File: config.mk
export PLATFORM = ihp-sg13g2
export DESIGN_NAME = eep_arb_flat
export DESIGN_NICKNAME = d
export VERILOG_FILES = /design/src/rtl/eep_arb_if.sv /design/src/rtl/eep_arb.sv /design/src/flat_wrapper.sv
export SDC_FILE = /design/constraint.sdc
export NUM_CORES = 1
export LEC_CHECK = 0
export CAP_MARGIN = 20
export CORE_ASPECT_RATIO = 1.75
export CORE_UTILIZATION = 66
export CTS_CLUSTER_DIAMETER = 50
export DETAILED_ROUTE_END_ITERATION = 7
export DONT_BUFFER_PORTS = 1
export PLACE_DENSITY_LB_ADDON = 0.08
export SLEW_MARGIN = 20
export SYNTH_ARGS = -nofsm -noshare
export SYNTH_HDL_FRONTEND = slang
export SYNTH_SLANG_ARGS = --single-unit
File: constraint.sdc
create_clock -name clk -period 4.5 [get_ports clk]
set_input_delay 0.45 -clock clk [delete_from_list [all_inputs] [get_ports clk]]
set_output_delay 0.45 -clock clk [all_outputs]
set_load 0.1 [all_outputs]
File: src/rtl/eep_arb_if.sv
// eep_arb_if: command/loop request-grant-done handshake bundle for eep_arb
// master = requester side (command interface and control loop), slave = eep_arb.
// cmd_*: request, write enable, address, write data, grant and done pulses.
// loop_*: read-only request, address, grant and done pulses. rd_data: shared read result.
interface eep_arb_if;
  logic        cmd_req;
  logic        cmd_we;
  logic [1:0]  cmd_addr;
  logic [13:0] cmd_wdata;
  logic        cmd_gnt;
  logic        cmd_done;
  logic        loop_req;
  logic [1:0]  loop_addr;
  logic        loop_gnt;
  logic        loop_done;
  logic [13:0] rd_data;
  modport master(
    output cmd_req, cmd_we, cmd_addr, cmd_wdata, loop_req, loop_addr,
    input  cmd_gnt, cmd_done, loop_gnt, loop_done, rd_data
  );
  modport slave(
    input  cmd_req, cmd_we, cmd_addr, cmd_wdata, loop_req, loop_addr,
    output cmd_gnt, cmd_done, loop_gnt, loop_done, rd_data
  );
endinterface

File: src/rtl/eep_arb.sv
// eep_arb: EEPROM coefficient boot loader and round-robin command/loop access arbiter
// Ports: clk, rst (asynchronous, active-high); bus = eep_arb_if.slave handshake incl. rd_data;
//   coef_wr_en/coef_sel/coef_data = datapath coefficient load; boot_done, wr_err = status;
//   eep_addr/eep_wdata/eep_rd_data/eep_cs_n/eep_r_w_n/chrg_pmp_en = EEPROM pins.
// Optional feature macro EEP_WR_VERIFY_EN: read-back verify after each write, drives sticky wr_err.
// Every output is a registered decode of the current state, so pins lag the state by one cycle.
module eep_arb #(
  parameter int CHRG_CYCLES = 1500000
) (
  input  logic        clk,
  input  logic        rst,
  eep_arb_if.slave    bus,
  output logic        coef_wr_en,
  output logic [1:0]  coef_sel,
  output logic [13:0] coef_data,
  output logic        boot_done,
  output logic        wr_err,
  output logic [1:0]  eep_addr,
  output logic [13:0] eep_wdata,
  input  logic [13:0] eep_rd_data,
  output logic        eep_cs_n,
  output logic        eep_r_w_n,
  output logic        chrg_pmp_en
);
  localparam int W = $clog2(CHRG_CYCLES);
  typedef enum logic [2:0] {
    BOOT_RD, BOOT_LD, IDLE, RD, RD_CAP, WR_CHRG,
`ifdef EEP_WR_VERIFY_EN
    WR_VFY,
`endif
    DONE
  } state_t;
`ifdef EEP_WR_VERIFY_EN
  localparam state_t WR_NEXT = WR_VFY;
`else
  localparam state_t WR_NEXT = DONE;
`endif
  state_t state, state_d;
  logic [1:0] boot_addr, boot_addr_d, op_addr, op_addr_d;
  logic [W-1:0] cnt, cnt_d;
  logic [13:0] op_wdata, op_wdata_d, rd_data, rd_data_d, coef_data_d, eep_wdata_d;
  logic [1:0] coef_sel_d, eep_addr_d;
  logic op_loop, op_loop_d, op_we, op_we_d, last_loop, last_loop_d, pick_cmd;
  logic cmd_gnt, cmd_gnt_d, loop_gnt, loop_gnt_d, cmd_done, cmd_done_d, loop_done, loop_done_d;
  logic coef_wr_en_d, boot_done_d, wr_err_d, eep_cs_n_d, eep_r_w_n_d, chrg_pmp_en_d;
  assign bus.cmd_gnt = cmd_gnt;
  assign bus.loop_gnt = loop_gnt;
  assign bus.cmd_done = cmd_done;
  assign bus.loop_done = loop_done;
  assign bus.rd_data = rd_data;
  // Tie goes to whoever was not granted last; last_loop resets high so command wins first.
  assign pick_cmd = bus.cmd_req && (!bus.loop_req || last_loop);
  always_comb begin
    state_d = state;
    boot_addr_d = boot_addr;
    cnt_d = cnt;
    op_loop_d = op_loop;
    op_we_d = op_we;
    op_addr_d = op_addr;
    op_wdata_d = op_wdata;
    last_loop_d = last_loop;
    cmd_gnt_d = 1'b0;
    loop_gnt_d = 1'b0;
    cmd_done_d = 1'b0;
    loop_done_d = 1'b0;
    rd_data_d = rd_data;
    coef_wr_en_d = 1'b0;
    coef_sel_d = coef_sel;
    coef_data_d = coef_data;
    boot_done_d = boot_done;
    wr_err_d = wr_err;
    eep_addr_d = eep_addr;
    eep_wdata_d = eep_wdata;
    eep_cs_n_d = 1'b1;
    eep_r_w_n_d = 1'b1;
    chrg_pmp_en_d = 1'b0;
    case (state)
      BOOT_RD: begin
        eep_cs_n_d = 1'b0;
        eep_addr_d = boot_addr;
        state_d = BOOT_LD;
      end
      BOOT_LD: begin
        coef_wr_en_d = 1'b1;
        coef_sel_d = boot_addr;
        coef_data_d = eep_rd_data;
        boot_addr_d = boot_addr + 2'd1;
        boot_done_d = boot_addr == 2'd3;
        state_d = (boot_addr == 2'd3) ? IDLE : BOOT_RD;
      end
      IDLE: if (bus.cmd_req || bus.loop_req) begin
        op_loop_d = !pick_cmd;
        last_loop_d = !pick_cmd;
        op_we_d = pick_cmd && bus.cmd_we;
        op_addr_d = pick_cmd ? bus.cmd_addr : bus.loop_addr;
        op_wdata_d = bus.cmd_wdata;
        cnt_d = W'(CHRG_CYCLES - 1);
        cmd_gnt_d = pick_cmd;
        loop_gnt_d = !pick_cmd;
        state_d = (pick_cmd && bus.cmd_we) ? WR_CHRG : RD;
      end
      RD: begin
        eep_cs_n_d = 1'b0;
        eep_addr_d = op_addr;
        state_d = RD_CAP;
      end
      RD_CAP: begin
        // Also reached by the write read-back, which must not disturb rd_data or signal done.
`ifdef EEP_WR_VERIFY_EN
        wr_err_d = wr_err | (op_we && eep_rd_data != op_wdata);
`endif
        rd_data_d = op_we ? rd_data : eep_rd_data;
        cmd_done_d = !op_we && !op_loop;
        loop_done_d = !op_we && op_loop;
        state_d = DONE;
      end
      WR_CHRG: begin
        eep_cs_n_d = 1'b0;
        eep_r_w_n_d = 1'b0;
        chrg_pmp_en_d = 1'b1;
        eep_addr_d = op_addr;
        eep_wdata_d = op_wdata;
        cnt_d = cnt - W'(1);
        state_d = (cnt == '0) ? WR_NEXT : WR_CHRG;
      end
`ifdef EEP_WR_VERIFY_EN
      WR_VFY: begin
        eep_cs_n_d = 1'b0;
        eep_addr_d = op_addr;
        state_d = RD_CAP;
      end
`endif
      DONE: begin
        // Writes finish here so the coefficient mirror and done follow the charge phase.
        coef_wr_en_d = op_we;
        coef_sel_d = op_we ? op_addr : coef_sel;
        coef_data_d = op_we ? op_wdata : coef_data;
        cmd_done_d = op_we;
        state_d = IDLE;
      end
      default: state_d = IDLE;
    endcase
  end
  always_ff @(posedge clk or posedge rst) begin
    if (rst) begin
      state <= BOOT_RD;
      boot_addr <= '0;
      cnt <= '0;
      op_loop <= 1'b0;
      op_we <= 1'b0;
      op_addr <= '0;
      op_wdata <= '0;
      last_loop <= 1'b1;
      cmd_gnt <= 1'b0;
      loop_gnt <= 1'b0;
      cmd_done <= 1'b0;
      loop_done <= 1'b0;
      rd_data <= '0;
      coef_wr_en <= 1'b0;
      coef_sel <= '0;
      coef_data <= '0;
      boot_done <= 1'b0;
      wr_err <= 1'b0;
      eep_addr <= '0;
      eep_wdata <= '0;
      eep_cs_n <= 1'b1;
      eep_r_w_n <= 1'b1;
      chrg_pmp_en <= 1'b0;
    end else begin
      state <= state_d;
      boot_addr <= boot_addr_d;
      cnt <= cnt_d;
      op_loop <= op_loop_d;
      op_we <= op_we_d;
      op_addr <= op_addr_d;
      op_wdata <= op_wdata_d;
      last_loop <= last_loop_d;
      cmd_gnt <= cmd_gnt_d;
      loop_gnt <= loop_gnt_d;
      cmd_done <= cmd_done_d;
      loop_done <= loop_done_d;
      rd_data <= rd_data_d;
      coef_wr_en <= coef_wr_en_d;
      coef_sel <= coef_sel_d;
      coef_data <= coef_data_d;
      boot_done <= boot_done_d;
      wr_err <= wr_err_d;
      eep_addr <= eep_addr_d;
      eep_wdata <= eep_wdata_d;
      eep_cs_n <= eep_cs_n_d;
      eep_r_w_n <= eep_r_w_n_d;
      chrg_pmp_en <= chrg_pmp_en_d;
    end
  end
endmodule

File: src/flat_wrapper.sv
// flat-port wrapper written by rule: the top's interface ports become plain ports
module eep_arb_flat 
#(
  parameter int CHRG_CYCLES = 1500000
)
  (clk, rst, coef_wr_en, coef_sel, coef_data, boot_done, wr_err, eep_addr, eep_wdata, eep_rd_data, eep_cs_n, eep_r_w_n, chrg_pmp_en, bus_cmd_req, bus_cmd_we, bus_cmd_addr, bus_cmd_wdata, bus_loop_req, bus_loop_addr, bus_cmd_gnt, bus_cmd_done, bus_loop_gnt, bus_loop_done, bus_rd_data);
  eep_arb_if bus_i ();
  input  logic clk;
  input  logic rst;
  output logic coef_wr_en;
  output logic [1:0] coef_sel;
  output logic [13:0] coef_data;
  output logic boot_done;
  output logic wr_err;
  output logic [1:0] eep_addr;
  output logic [13:0] eep_wdata;
  input  logic [13:0] eep_rd_data;
  output logic eep_cs_n;
  output logic eep_r_w_n;
  output logic chrg_pmp_en;
  input wire logic [$bits(bus_i.cmd_req)-1:0] bus_cmd_req;
  input wire logic [$bits(bus_i.cmd_we)-1:0] bus_cmd_we;
  input wire logic [$bits(bus_i.cmd_addr)-1:0] bus_cmd_addr;
  input wire logic [$bits(bus_i.cmd_wdata)-1:0] bus_cmd_wdata;
  input wire logic [$bits(bus_i.loop_req)-1:0] bus_loop_req;
  input wire logic [$bits(bus_i.loop_addr)-1:0] bus_loop_addr;
  output wire logic [$bits(bus_i.cmd_gnt)-1:0] bus_cmd_gnt;
  output wire logic [$bits(bus_i.cmd_done)-1:0] bus_cmd_done;
  output wire logic [$bits(bus_i.loop_gnt)-1:0] bus_loop_gnt;
  output wire logic [$bits(bus_i.loop_done)-1:0] bus_loop_done;
  output wire logic [$bits(bus_i.rd_data)-1:0] bus_rd_data;
  assign bus_i.cmd_req = bus_cmd_req;
  assign bus_i.cmd_we = bus_cmd_we;
  assign bus_i.cmd_addr = bus_cmd_addr;
  assign bus_i.cmd_wdata = bus_cmd_wdata;
  assign bus_i.loop_req = bus_loop_req;
  assign bus_i.loop_addr = bus_loop_addr;
  assign bus_cmd_gnt = bus_i.cmd_gnt;
  assign bus_cmd_done = bus_i.cmd_done;
  assign bus_loop_gnt = bus_i.loop_gnt;
  assign bus_loop_done = bus_i.loop_done;
  assign bus_rd_data = bus_i.rd_data;
  eep_arb #(.CHRG_CYCLES(CHRG_CYCLES)) u_core (.clk(clk), .rst(rst), .bus(bus_i), .coef_wr_en(coef_wr_en), .coef_sel(coef_sel), .coef_data(coef_data), .boot_done(boot_done), .wr_err(wr_err), .eep_addr(eep_addr), .eep_wdata(eep_wdata), .eep_rd_data(eep_rd_data), .eep_cs_n(eep_cs_n), .eep_r_w_n(eep_r_w_n), .chrg_pmp_en(chrg_pmp_en));
endmodule
Word level (Yosys, flattened, before mapping)
Cells that the tools add are included.
W data, S select, Z words.
- $add $sub $neg: 2
- eq/ne operators: 9
- muxes and demuxes: 23
- bitwise gates (word level): 1
- reductions and logical operators: 21
- operators by type and width (operator ; count):
    $pmux W21 S2 ; 1
    $pmux W14 S2 ; 1
    $logic_not A21 Y1 ; 1
    $mux W21 ; 1
    $sub A21 B1 Y21 const B ; 1
    $pmux W3 S6 ; 1
    $mux W14 ; 1
    $eq A3 B3 Y1 const B ; 3
    $mux W1 ; 8
    $mux W2 ; 4
    $pmux W2 S2 ; 2
    $reduce_and A2 Y1 ; 4
    $eq A3 B2 Y1 const B ; 2
    $mux W3 ; 2
    $reduce_bool A2 Y1 ; 3
    $logic_and A1 B1 Y1 ; 4
    $logic_not A1 Y1 ; 4
    $ne A2 B1 Y1 const B ; 2
    $pmux W1 S2 ; 2
    $eq A3 B1 Y1 const B ; 1
    $logic_not A3 Y1 ; 1
    $reduce_or A3 Y1 ; 1
    $add A2 B1 Y2 const B ; 1
    $eq A2 B2 Y1 const B ; 1
    other kinds (3) ; 4
- register bits: 100
- input port bits: 37
- output and inout bits: 56
- word-level logic and storage cells: 78

Longest topological paths before layout
Gate-level depths: netlist of run 1.
- depth after elaboration: 7
- mapped depth: 7
- depth with buffers taken out: 4

Worst setup path after synthesis of run 1
Ideal clock, no wire load.
- path type: input to register
- start: in bus_loop_req
- end: reg u_core.op_wdata[0]
- library setup time: 0.122 ns
- arrival: 1.059 ns
- required time: 4.378 ns
- path slack: 3.320 ns
- stages: 5
- path buffers: 2
- cells stage by stage: or2_1 > and3_1 > buf_1 > buf_2 > mux2_1
- cells in the longest elaborated chain, start to end: 2
- RTL lines (element ; RTL line ; RTL):
    start: declaration ; flat_wrapper.sv:25 ; input wire logic [$bits(bus_i.loop_req)-1:0] bus_loop_req;
    $logic_or A1 B1 Y1 ; eep_arb.sv:91 ; IDLE: if (bus.cmd_req || bus.loop_req) begin
    $reduce_and A2 Y1 (no line) ; n/a ;
    end signal: assignment ; eep_arb.sv:176 ; op_wdata <= op_wdata_d;
    end: declaration ; eep_arb.sv:41 ; logic [13:0] op_wdata, op_wdata_d, rd_data, rd_data_d, coef_data_d, eep_wdata_d;
Every way passes these cells.
A chain may end at the register's enable or synchronous reset.

Worst setup path after layout of run 1
- start: reg u_core.state[2]
- end: reg u_core.cnt[6]
- cells in the longest elaborated chain, start to end: 3
- RTL lines (element ; RTL line ; RTL):
    start: declaration ; eep_arb.sv:38 ; state_t state, state_d;
    start signal: assignment ; eep_arb.sv:170 ; state <= state_d;
    $eq A3 B2 Y1 or $eq A3 B3 Y1 (tied branches) ; eep_arb.sv:77 ; case (state)
    $ne A2 B1 Y1 (no line) or $reduce_bool A2 Y1 (tied branches) ; n/a ;
    $reduce_and A2 Y1 (no line) ; n/a ;
    end signal: assignment ; eep_arb.sv:172 ; cnt <= cnt_d;
    end: declaration ; eep_arb.sv:40 ; logic [W-1:0] cnt, cnt_d;
Parallel ways exist; a longest one is shown, timed or not.

==> run metrics, run 1 <==
status complete, but fails checks; failing checks fanout limit; CP Launch Type flip-flop; PortBufs 0; Yosys reg bits 100; P_leak 0.259 uW; Hold Startpoint bus_cmd_addr[1]; global-route wire length before repair 20.5 mm; maximum number of pins on one net before global-route repair 17; IO Pins 93; Main synth FF type dfrbpq_1; die width 118 um; # DRC 0; drt first-iter violations 158; synth warn 1; Slew Viols, Final 0; crit path max fanout 8; Non-Filler Instances 397; Final period util 0.362; slack of the worst reg-to-reg path 2.87 ns; mapped cell area 8020 um2; crit path from u_core.state[2]; post-DP HPWL 10.3 mm; Syn Nets 391; initial core utilization 0.672; DR WL/cell 33.3 um; Rel. slew slack 0.810; GPL Wtd Cong 0.503; RSZ-0062 raised after global routing no; CTS Buf Count 17; worst endpoint data arrival time 1.81 ns; clock root cell buf_8; Clock Tree Buf Depth 2; Cell Rows 38; achievable frequency 613 MHz; placed cells 368; htree depth 4; Synth area leaders dfrbpq_1 (61%), mux2_1 (18%), nand2_1 (1.8%), o21ai_1 (1.7%), nand3_1 (1.4%); post-synthesis sequential area ratio 0.611; Clk pin slew, worst setup/hold paths 0.03 ns; Hold Crit Class in2reg; clock tree sinks 100; actual slew at the worst max-slew pin 0.477 ns; detailed-route via count 2696; number of global-route vias before repair 2763; Overflow after GRT 0; vias per cell 6.79; ratio of cells with drive above 1 in the final layout 0.0504; minimum clock period 1.63 ns; postcts setup bufs 0; r2r endpoint u_core.cnt[6]; DR pass1 iterations 4; Final Skew 0.00459 ns; Clk Latency, worst-skew pair 0.30 ns; Avg Cell Area, Syn 22.7 um2; Detail Route Antenna Nets 0; die area 21400 um2; n_taps 0; Nets 424; final hold vios 0; CP required 4.68 ns; Yosys cell types 29; core area 11900 um2; CTS tree built; final setup vio count 0; Pwr per Cell Area 449 nW/um2; initial antenna violation count 0; Setup TNS 0 ns; critical path capture point type flip-flop; max-fanout violation count 1; ant diodes 0; Resized cells post-CTS 0; GRT Util Overall 0.0886; final WL 13.2 mm; post-synth top area cell dfrbpq_1; die height 181 um; Total Power 3990 uW; Peak VDD IR 2.14 mV; Worst R2R Path Depth 8; Setup crit end u_core.cnt[6]; count leader, synth dfrbpq_1; Synth top cells by count dfrbpq_1 (100), mux2_1 (81), nand2_1 (20); Crit Reg-Reg Startpoint u_core.state[2]; hold slack 0.278 ns; synth-to-layout area growth 10.9%; Syn Inst Count 354; Hold-fix buffers, CTS 0; max-capacitance violation count 0; Synth top area share 0.611; WS Path Type reg2reg
-- report_power, final --
part | internal (uW) | switching [uW]
Sequential | 1680 | 930
Clock | 540 | 254
Combinational | 328 | 258
-- worst min path at each step --
stage / cells past startpoint / end / slack (ns)
after floorplan: 1 / u_core.bus.cmd_done / 0.26
after global placement: 1 / u_core.bus.cmd_done / 0.28
after detailed placement: 1 / u_core.bus.cmd_done / 0.27
after CTS: 1 / u_core.op_wdata[11] / 0.27
after global routing: 1 / u_core.op_wdata[11] / 0.26
final: 2 / u_core.op_addr[1] / 0.28
-- cells in the final DEF (no fill, tap or decap), types with 6 or more instances in the layout --
cell type and n:
nor3_1 7, nand2_1 20, buf_1 35, or3_1 7
a21o_1 7, dfrbpq_1 100, nor2_1 14, inv_1 25
mux2_1 81, a21oi_1 7, o21ai_1 15, buf_16 16
nand3_1 12, and2_1 6
-- per-layer routing --
layer / track usage / part of all wire / routed length (um) / up-vias
Metal4: 0 / 0.018 / 244 / 0
Metal5: 0 / 0 / 0 / -
Metal3: 0.117 / 0.39 / 5150 / 54
Metal2: 0.253 / 0.59 / 7840 / 1248
Metal1: - / - / - / 1394
-- registers in the layout, indices dropped and copies added, names as in the netlist --
name                  cells
u_core.boot_done          1
u_core.bus.rd_data       14
u_core.bus.loop_gnt       1
u_core.boot_addr          2
u_core.eep_r_w_n          1
u_core.eep_addr           2
u_core.state              3
u_core.op_loop            1
u_core.op_addr            2
u_core.op_we              1
u_core.bus.cmd_done       1
u_core.cnt               21
u_core.coef_wr_en         1
u_core.op_wdata          14
u_core.eep_wdata         14
u_core.bus.cmd_gnt        1
u_core.eep_cs_n           1
u_core.last_loop          1
u_core.coef_sel           2
u_core.chrg_pmp_en        1
u_core.coef_data         14
u_core.bus.loop_done      1
-- cell families after synthesis --
kind of cell    synth area share
compound gates            0.0446
xor+xnor                  0.0109
buf+inv                   0.0335
flops                      0.611
mux                        0.183
other cells             0.000905
simple gates               0.116
-- critical path: stages (launching register included) --
cell      delay, ns
dfrbpq_1       0.24
buf_1          0.18
buf_1          0.15
nand3b_1       0.12
buf_1          0.16
buf_1          0.17
nor4_1         0.23
nor2b_1        0.18
or3_1          0.09
-- through the flow --
stage          instance area (um2)   util  setup WS [ns]
3_3_place_gp                  8080  0.677           2.96
3_5_place_dp                  8080  0.677           2.90
5_1_grt                       8890  0.745           2.69
2_1_floorplan                 8020      -           2.12
6_report                      8890  0.745           2.87
4_1_cts                       8890  0.745           2.88
-- area by class of cell --
type                    count  area (um2)
clock buffers              17         749
clock inverters            12        65.3
fillers                   468        3040
inverters                  13        70.8
multi-input cells         219        2840
flip-flops and latches    100        4900
tie cells                   1        7.26
repair buffers             35         254
No activity file was read; power rests on OpenSTA's default activity.
==> run 2: changes to the inputs <==
CORE_UTILIZATION = 61   (was 66)
clock period = 1.65 ns   (was 4.5 ns; I/O delays follow)
==> run metrics, run 2 (synthesis gave the netlist of run 1 again) <==
status complete, but fails checks (unchanged); failing checks fanout limit (unchanged); WHS Endpoint u_core.op_wdata[12] (was u_core.op_addr[1]); CP required 1.82 ns (was 4.68 ns); drt first-iter violations 165 (was 158); largest stage delay on the critical path 0.21 ns (was 0.24 ns); clock root cell buf_8 (unchanged); Peak VDD IR 7.32 mV (was 2.14 mV); n_taps 0 (unchanged); utilization after layout 0.743 (was 0.745); post-DP HPWL 10.8 mm (was 10.3 mm); DR pass1 iterations 4 (unchanged); Multi-input gate area 2840 um2 (unchanged); P_leak 0.288 uW (was 0.259 uW); max reg flops 21 (unchanged); critical path capture point type flip-flop (unchanged); r2r endpoint u_core.coef_data[5] (was u_core.cnt[6]); slack of the worst reg-to-reg path 0.23 ns (was 2.87 ns); synth-to-layout area growth 18.0% (was 10.9%); worst endpoint data arrival time 1.60 ns (was 1.81 ns); GRT Util Overall 0.0899 (was 0.0886); global-route wire length before repair 21.9 mm (was 20.5 mm); most prevalent standard cell on the critical path buf_1 (unchanged); minimum clock period 1.42 ns (was 1.63 ns); htree depth 4 (unchanged); final setup vio count 0 (unchanged); ratio of cells with drive above 1 in the final layout 0.0595 (was 0.0504); crit path max fanout 8 (unchanged); # DRC 0 (unchanged); Metal4 Routed Length 401 um (was 244 um); Hold Crit Class in2reg (unchanged); WHS Path Cells 1 (was 2); initial core utilization 0.630 (was 0.672); Slew Viols, Final 0 (unchanged); Clk Latency, worst-skew pair 0.30 ns (about the same); die width 122 um (was 118 um); Final Skew 0.00639 ns (was 0.00459 ns); clock tree sinks 100 (unchanged); CTS tree built (unchanged); die height 187 um (was 181 um); RSZ-0062 raised after global routing no (unchanged); most frequent cells in the layout dfrbpq_1 (100), mux2_1 (81), buf_1 (41) (was dfrbpq_1 (100), mux2_1 (81), buf_1 (35)); WS Path Type reg2reg (unchanged); detailed-route via count 2856 (was 2696); maximum number of pins on one net before global-route repair 17 (unchanged); PortBufs 0 (unchanged); Detail Route Antenna Nets 0 (unchanged); vias per cell 6.54 (was 6.79); Storage cell area 4900 um2 (unchanged); Cell Rows 39 (was 38); CTS Buf Count 17 (unchanged); GPL Wtd Cong 0.496 (was 0.503); top layer in use Metal4 (unchanged); actual slew at the worst max-slew pin 0.468 ns (was 0.477 ns); IO Pins 93 (unchanged); Overflow after GRT 0 (unchanged); Clock Tree Buf Depth 2 (unchanged); ant diodes 0 (unchanged); Metal3 routed WL 5.49 mm (was 5.15 mm); final hold vios 0 (unchanged); die area 22700 um2 (was 21400 um2); worst path cell trace buf_1 > nor2b_1 > and2_1 > a21oi_2 > buf_1 > mux2_1 (was buf_1 > buf_1 > nand3b_1 > buf_1 > buf_1 > nor4_1 > nor2b_1 > or3_1); Pwr per Cell Area 1160 nW/um2 (was 449 nW/um2); Final period util 0.864 (was 0.362); initial antenna violation count 0 (unchanged); core area 12700 um2 (was 11900 um2); register bank with the most flops u_core.cnt (unchanged); max-capacitance violation count 0 (unchanged); Nets 464 (was 424); number of global-route vias before repair 2967 (was 2763); Slowest cell on crit path dfrbpq_1 (unchanged); final WL 14.4 mm (was 13.2 mm); achievable frequency 702 MHz (was 613 MHz); Metal2 WL 8.51 mm (was 7.84 mm); DR WL/cell 33.0 um (was 33.3 um); Hold Startpoint bus_cmd_wdata[12] (was bus_cmd_addr[1]); max-fanout violation count 1 (unchanged); CP Launch Type flip-flop (unchanged); Crit Reg-Reg Startpoint u_core.state[1] (was u_core.state[2]); Setup TNS 0 ns (unchanged); Worst R2R Path Depth 6 (was 8); commonest non-fill, non-tap cell in the layout dfrbpq_1 (unchanged); FILL cells 482 (was 468); Clk pin slew, worst setup/hold paths 0.03 ns (about the same); Rel. slew slack 0.813 (was 0.810)
[run 2: metrics by stage]
| step | hold slack [ns] | area [um2] | instances | setup WS (ns) | power [uW] |
|---|---|---|---|---|---|
| after floorplan | 0.258 | 8020 | 354 | 0.403 | 8330 |
| after global placement | 0.272 | 8170 | 379 | 0.304 | 8770 |
| after detailed placement | 0.275 | 8170 | 379 | 0.241 | 8810 |
| after CTS | 0.000133 | 9390 | 433 | 0.249 | 11100 |
| after global routing | 0.00305 | 9460 | 437 | 0.116 | 11400 |
| final | 0.00810 | 9460 | 437 | 0.225 | 11000 |
[run 2: what timing repair did]
item                      4_1_cts  5_1_grt
hold endpoints to repair       25        4
hold buffers                   25        4
gates resized for setup         0        0
setup buffers                   0        0
[run 2: final cells by class]
cell class | count | share of cell area
multi-input cells | 219 | 0.301
inverters | 13 | 0.00767
clock inverters | 12 | 0.00690
repair buffers | 75 | 0.0869
clock buffers | 17 | 0.0792
tie cells | 1 | 0.000767
flip-flops and latches | 100 | 0.518
[run 2: worst max path at each step]
stage	startpoint	end	slack, ns
floorplan	rst	u_core.boot_addr[0]	0.40
global placement	u_core.state[1]	u_core.coef_data[6]	0.30
global route	u_core.state[1]	u_core.coef_data[9]	0.12
finish	u_core.state[1]	u_core.coef_data[5]	0.23
CTS	u_core.state[1]	u_core.coef_data[2]	0.25
detailed placement	u_core.state[1]	u_core.coef_data[5]	0.24
[run 2: metal layers]
| layer | GRT usage | vias to the layer above |
|---|---|---|
| Metal3 | 0.119 | 69 |
| Metal5 | 0 | - |
| Metal1 | - | 1481 |
| Metal2 | 0.254 | 1306 |
| Metal4 | 0 | 0 |
[run 2: report_power, final]
part | switching [uW] | internal (uW)
clock | 708 | 1470
sequential | 2460 | 4580
combinational | 811 | 957
total | 3980 | 7010
[run 2: critical path: cells and delay by family, from the launching register on]
family | cells | cell delay [ns]
AO/OA/AOI/OAI | 1 | 0.15
multiplexers | 1 | 0.18
flip-flops | 1 | 0.21
AND/OR/NAND/NOR | 2 | 0.39
buffers and inverters | 2 | 0.39
==> run 3: changes to the inputs <==
CORE_UTILIZATION = 63   (was 61)
CTS_BUF_LIST = sg13g2_buf_4   (was not set)
PLACE_DENSITY = 0.92   (was not set)
PLACE_DENSITY_LB_ADDON = not set   (was 0.08)
==> run metrics, run 3 (synthesis gave the netlist of run 1 again) <==
status complete, but fails checks (unchanged); failing checks fanout limit (unchanged); drt first-iter violations 205 (was 165); Multi-input gate area 2840 um2 (unchanged); CTS Buf Count 17 (unchanged); Peak VDD IR 6.92 mV (was 7.32 mV); register bank with the most flops u_core.cnt (unchanged); die area 22200 um2 (was 22700 um2); crit path max fanout 8 (unchanged); postcts setup bufs 0 (unchanged); CP required 1.83 ns (was 1.82 ns); worst endpoint data arrival time 1.75 ns (was 1.60 ns); n_taps 0 (unchanged); global-route wire length before repair 22.5 mm (was 21.9 mm); final setup vio count 0 (unchanged); Final Skew 0.00775 ns (was 0.00639 ns); Pwr per Cell Area 1100 nW/um2 (was 1160 nW/um2); Slew Viols, Final 0 (unchanged); CTS tree built (unchanged); critical path capture point type flip-flop (unchanged); minimum clock period 1.56 ns (was 1.42 ns); largest stage delay on the critical path 0.38 ns (was 0.21 ns); Hold Startpoint bus_loop_addr[0] (was bus_cmd_wdata[12]); Storage cell area 4900 um2 (unchanged); final WL 15.2 mm (was 14.4 mm); Hold Crit Class in2reg (unchanged); slack of the worst reg-to-reg path 0.09 ns (was 0.23 ns); Nets 461 (was 464); WS Path Type reg2reg (unchanged); max reg flops 21 (unchanged); worst path cell trace buf_1 > nor2_1 > nand3_1 > buf_1 > nand2_1 > nand3_1 > dlygate4sd3_1 (was buf_1 > nor2b_1 > and2_1 > a21oi_2 > buf_1 > mux2_1); vias per cell 6.91 (was 6.54); Rel. slew slack 0.808 (was 0.813); Crit Reg-Reg Startpoint u_core.state[2] (was u_core.state[1]); Slowest cell on crit path dlygate4sd3_1 (was dfrbpq_1); clock root cell buf_4 (was buf_8); actual slew at the worst max-slew pin 0.481 ns (was 0.468 ns); Final Worst Setup Slack 0.0879 ns (was 0.225 ns); Cell Rows 39 (unchanged); ant diodes 0 (unchanged); max-capacitance violation count 0 (unchanged); post-DP HPWL 11.3 mm (was 10.8 mm); most frequent cells in the layout dfrbpq_1 (100), mux2_1 (81), buf_1 (38) (was dfrbpq_1 (100), mux2_1 (81), buf_1 (41)); Clock Tree Buf Depth 2 (unchanged); synth-to-layout area growth 11.6% (was 18.0%); initial core utilization 0.640 (was 0.630); WHS Endpoint u_core.op_addr[0] (was u_core.op_wdata[12]); PortBufs 0 (unchanged); die width 120 um (was 122 um); Setup TNS 0 ns (unchanged); htree depth 4 (unchanged); maximum number of pins on one net before global-route repair 17 (unchanged); clock tree sinks 100 (unchanged); number of global-route vias before repair 2899 (was 2967); Final period util 0.947 (was 0.864); Detail Route Antenna Nets 0 (unchanged); Worst R2R Path Depth 7 (was 6); initial antenna violation count 0 (unchanged); DR pass1 iterations 4 (unchanged); RSZ-0062 raised after global routing no (unchanged); Post-Place Setup Slack 0.214 ns (was 0.241 ns); commonest non-fill, non-tap cell in the layout dfrbpq_1 (unchanged); max-fanout violation count 1 (unchanged); CP Launch Type flip-flop (unchanged); r2r endpoint u_core.op_addr[1] (was u_core.coef_data[5]); FILL cells 470 (was 482); die height 184 um (was 187 um); achievable frequency 640 MHz (was 702 MHz); DR WL/cell 35.0 um (was 33.0 um); Clk Latency, worst-skew pair 0.30 ns (about the same); core area 12500 um2 (was 12700 um2); final hold vios 0 (unchanged); P_leak 0.297 uW (was 0.288 uW); Overflow after GRT 0 (unchanged); GPL Wtd Cong 0.481 (was 0.496); GRT Util Overall 0.0955 (was 0.0899); IO Pins 93 (unchanged); detailed-route via count 3000 (was 2856); WHS Path Cells 2 (was 1); Clk pin slew, worst setup/hold paths 0.05 ns (was 0.03 ns); crit path from u_core.state[2] (was u_core.state[1]); ratio of cells with drive above 1 in the final layout 0.0576 (was 0.0595); # DRC 0 (unchanged)
## run 3: changes by cell type in the layout (fill, tap and decap cells not counted)
cell           before  now
dlygate4sd3_1      29   31
buf_8               1    0
and3_1              2    1
buf_16             16    0
buf_2               4    2
and3_2              0    1
buf_4               1   18
buf_1              41   38
## run 3: how the worst max path moves through the flow
stage,end,depth (start not counted),slack (ns)
6_report,u_core.op_addr[1],7,0.09
3_3_place_gp,u_core.coef_data[4],6,0.31
4_1_cts,u_core.op_addr[1],7,0.04
3_5_place_dp,u_core.coef_data[5],6,0.21
2_1_floorplan,u_core.boot_addr[0],1,0.40
5_1_grt,u_core.op_addr[1],7,0.0006
## run 3: through the flow
step | power (uW) | util | area (um2) | hold WS [ns] | instances
2_1_floorplan | 8330 | - | 8020 | 0.258 | 354
5_1_grt | 10100 | 0.715 | 8950 | 0.00594 | 434
6_report | 9800 | 0.715 | 8950 | 0.0168 | 434
3_3_place_gp | 8710 | 0.649 | 8130 | 0.270 | 374
4_1_cts | 9780 | 0.708 | 8870 | 0.00140 | 429
3_5_place_dp | 8830 | 0.649 | 8130 | 0.271 | 374
## run 3: where the power goes
| group | total [uW] | switching, uW | internal [uW] |
|---|---|---|---|
| sequential | 7060 | 2500 | 4570 |
| clock | 916 | 518 | 399 |
| combinational | 1820 | 853 | 969 |
## run 3: cell type report
| type | instances | share of cell area |
|---|---|---|
| sequential | 100 | 0.547 |
| multi-input combinational | 219 | 0.318 |
| timing repair buffer | 72 | 0.0910 |
| clock buffer | 17 | 0.0276 |
| inverter | 13 | 0.00811 |
| clock inverter | 12 | 0.00730 |
| tie | 1 | 0.000811 |
## run 3: per-layer routing
layer   vias up  global-route usage  routed length, um
Metal1     1473                   -                  -
Metal2     1387               0.267               8530
Metal3      138               0.126               5790
Metal4        2             0.00396                875
Metal5        -                   0                  3
## run 3: timing repair
item | in CTS | in global routing
hold buffers | 26 | 5
gates resized for setup | 0 | 2
hold endpoints to repair | 25 | 5
endpoints found under the setup margin | 0 | 1
## run 3: worst max-delay path, delay by kind of cell (launching register included)
| family | cells | cell delay [ns] |
|---|---|---|
| buffers and inverters | 3 | 0.71 |
| flip-flops | 1 | 0.22 |
| AND/OR/NAND/NOR | 4 | 0.52 |
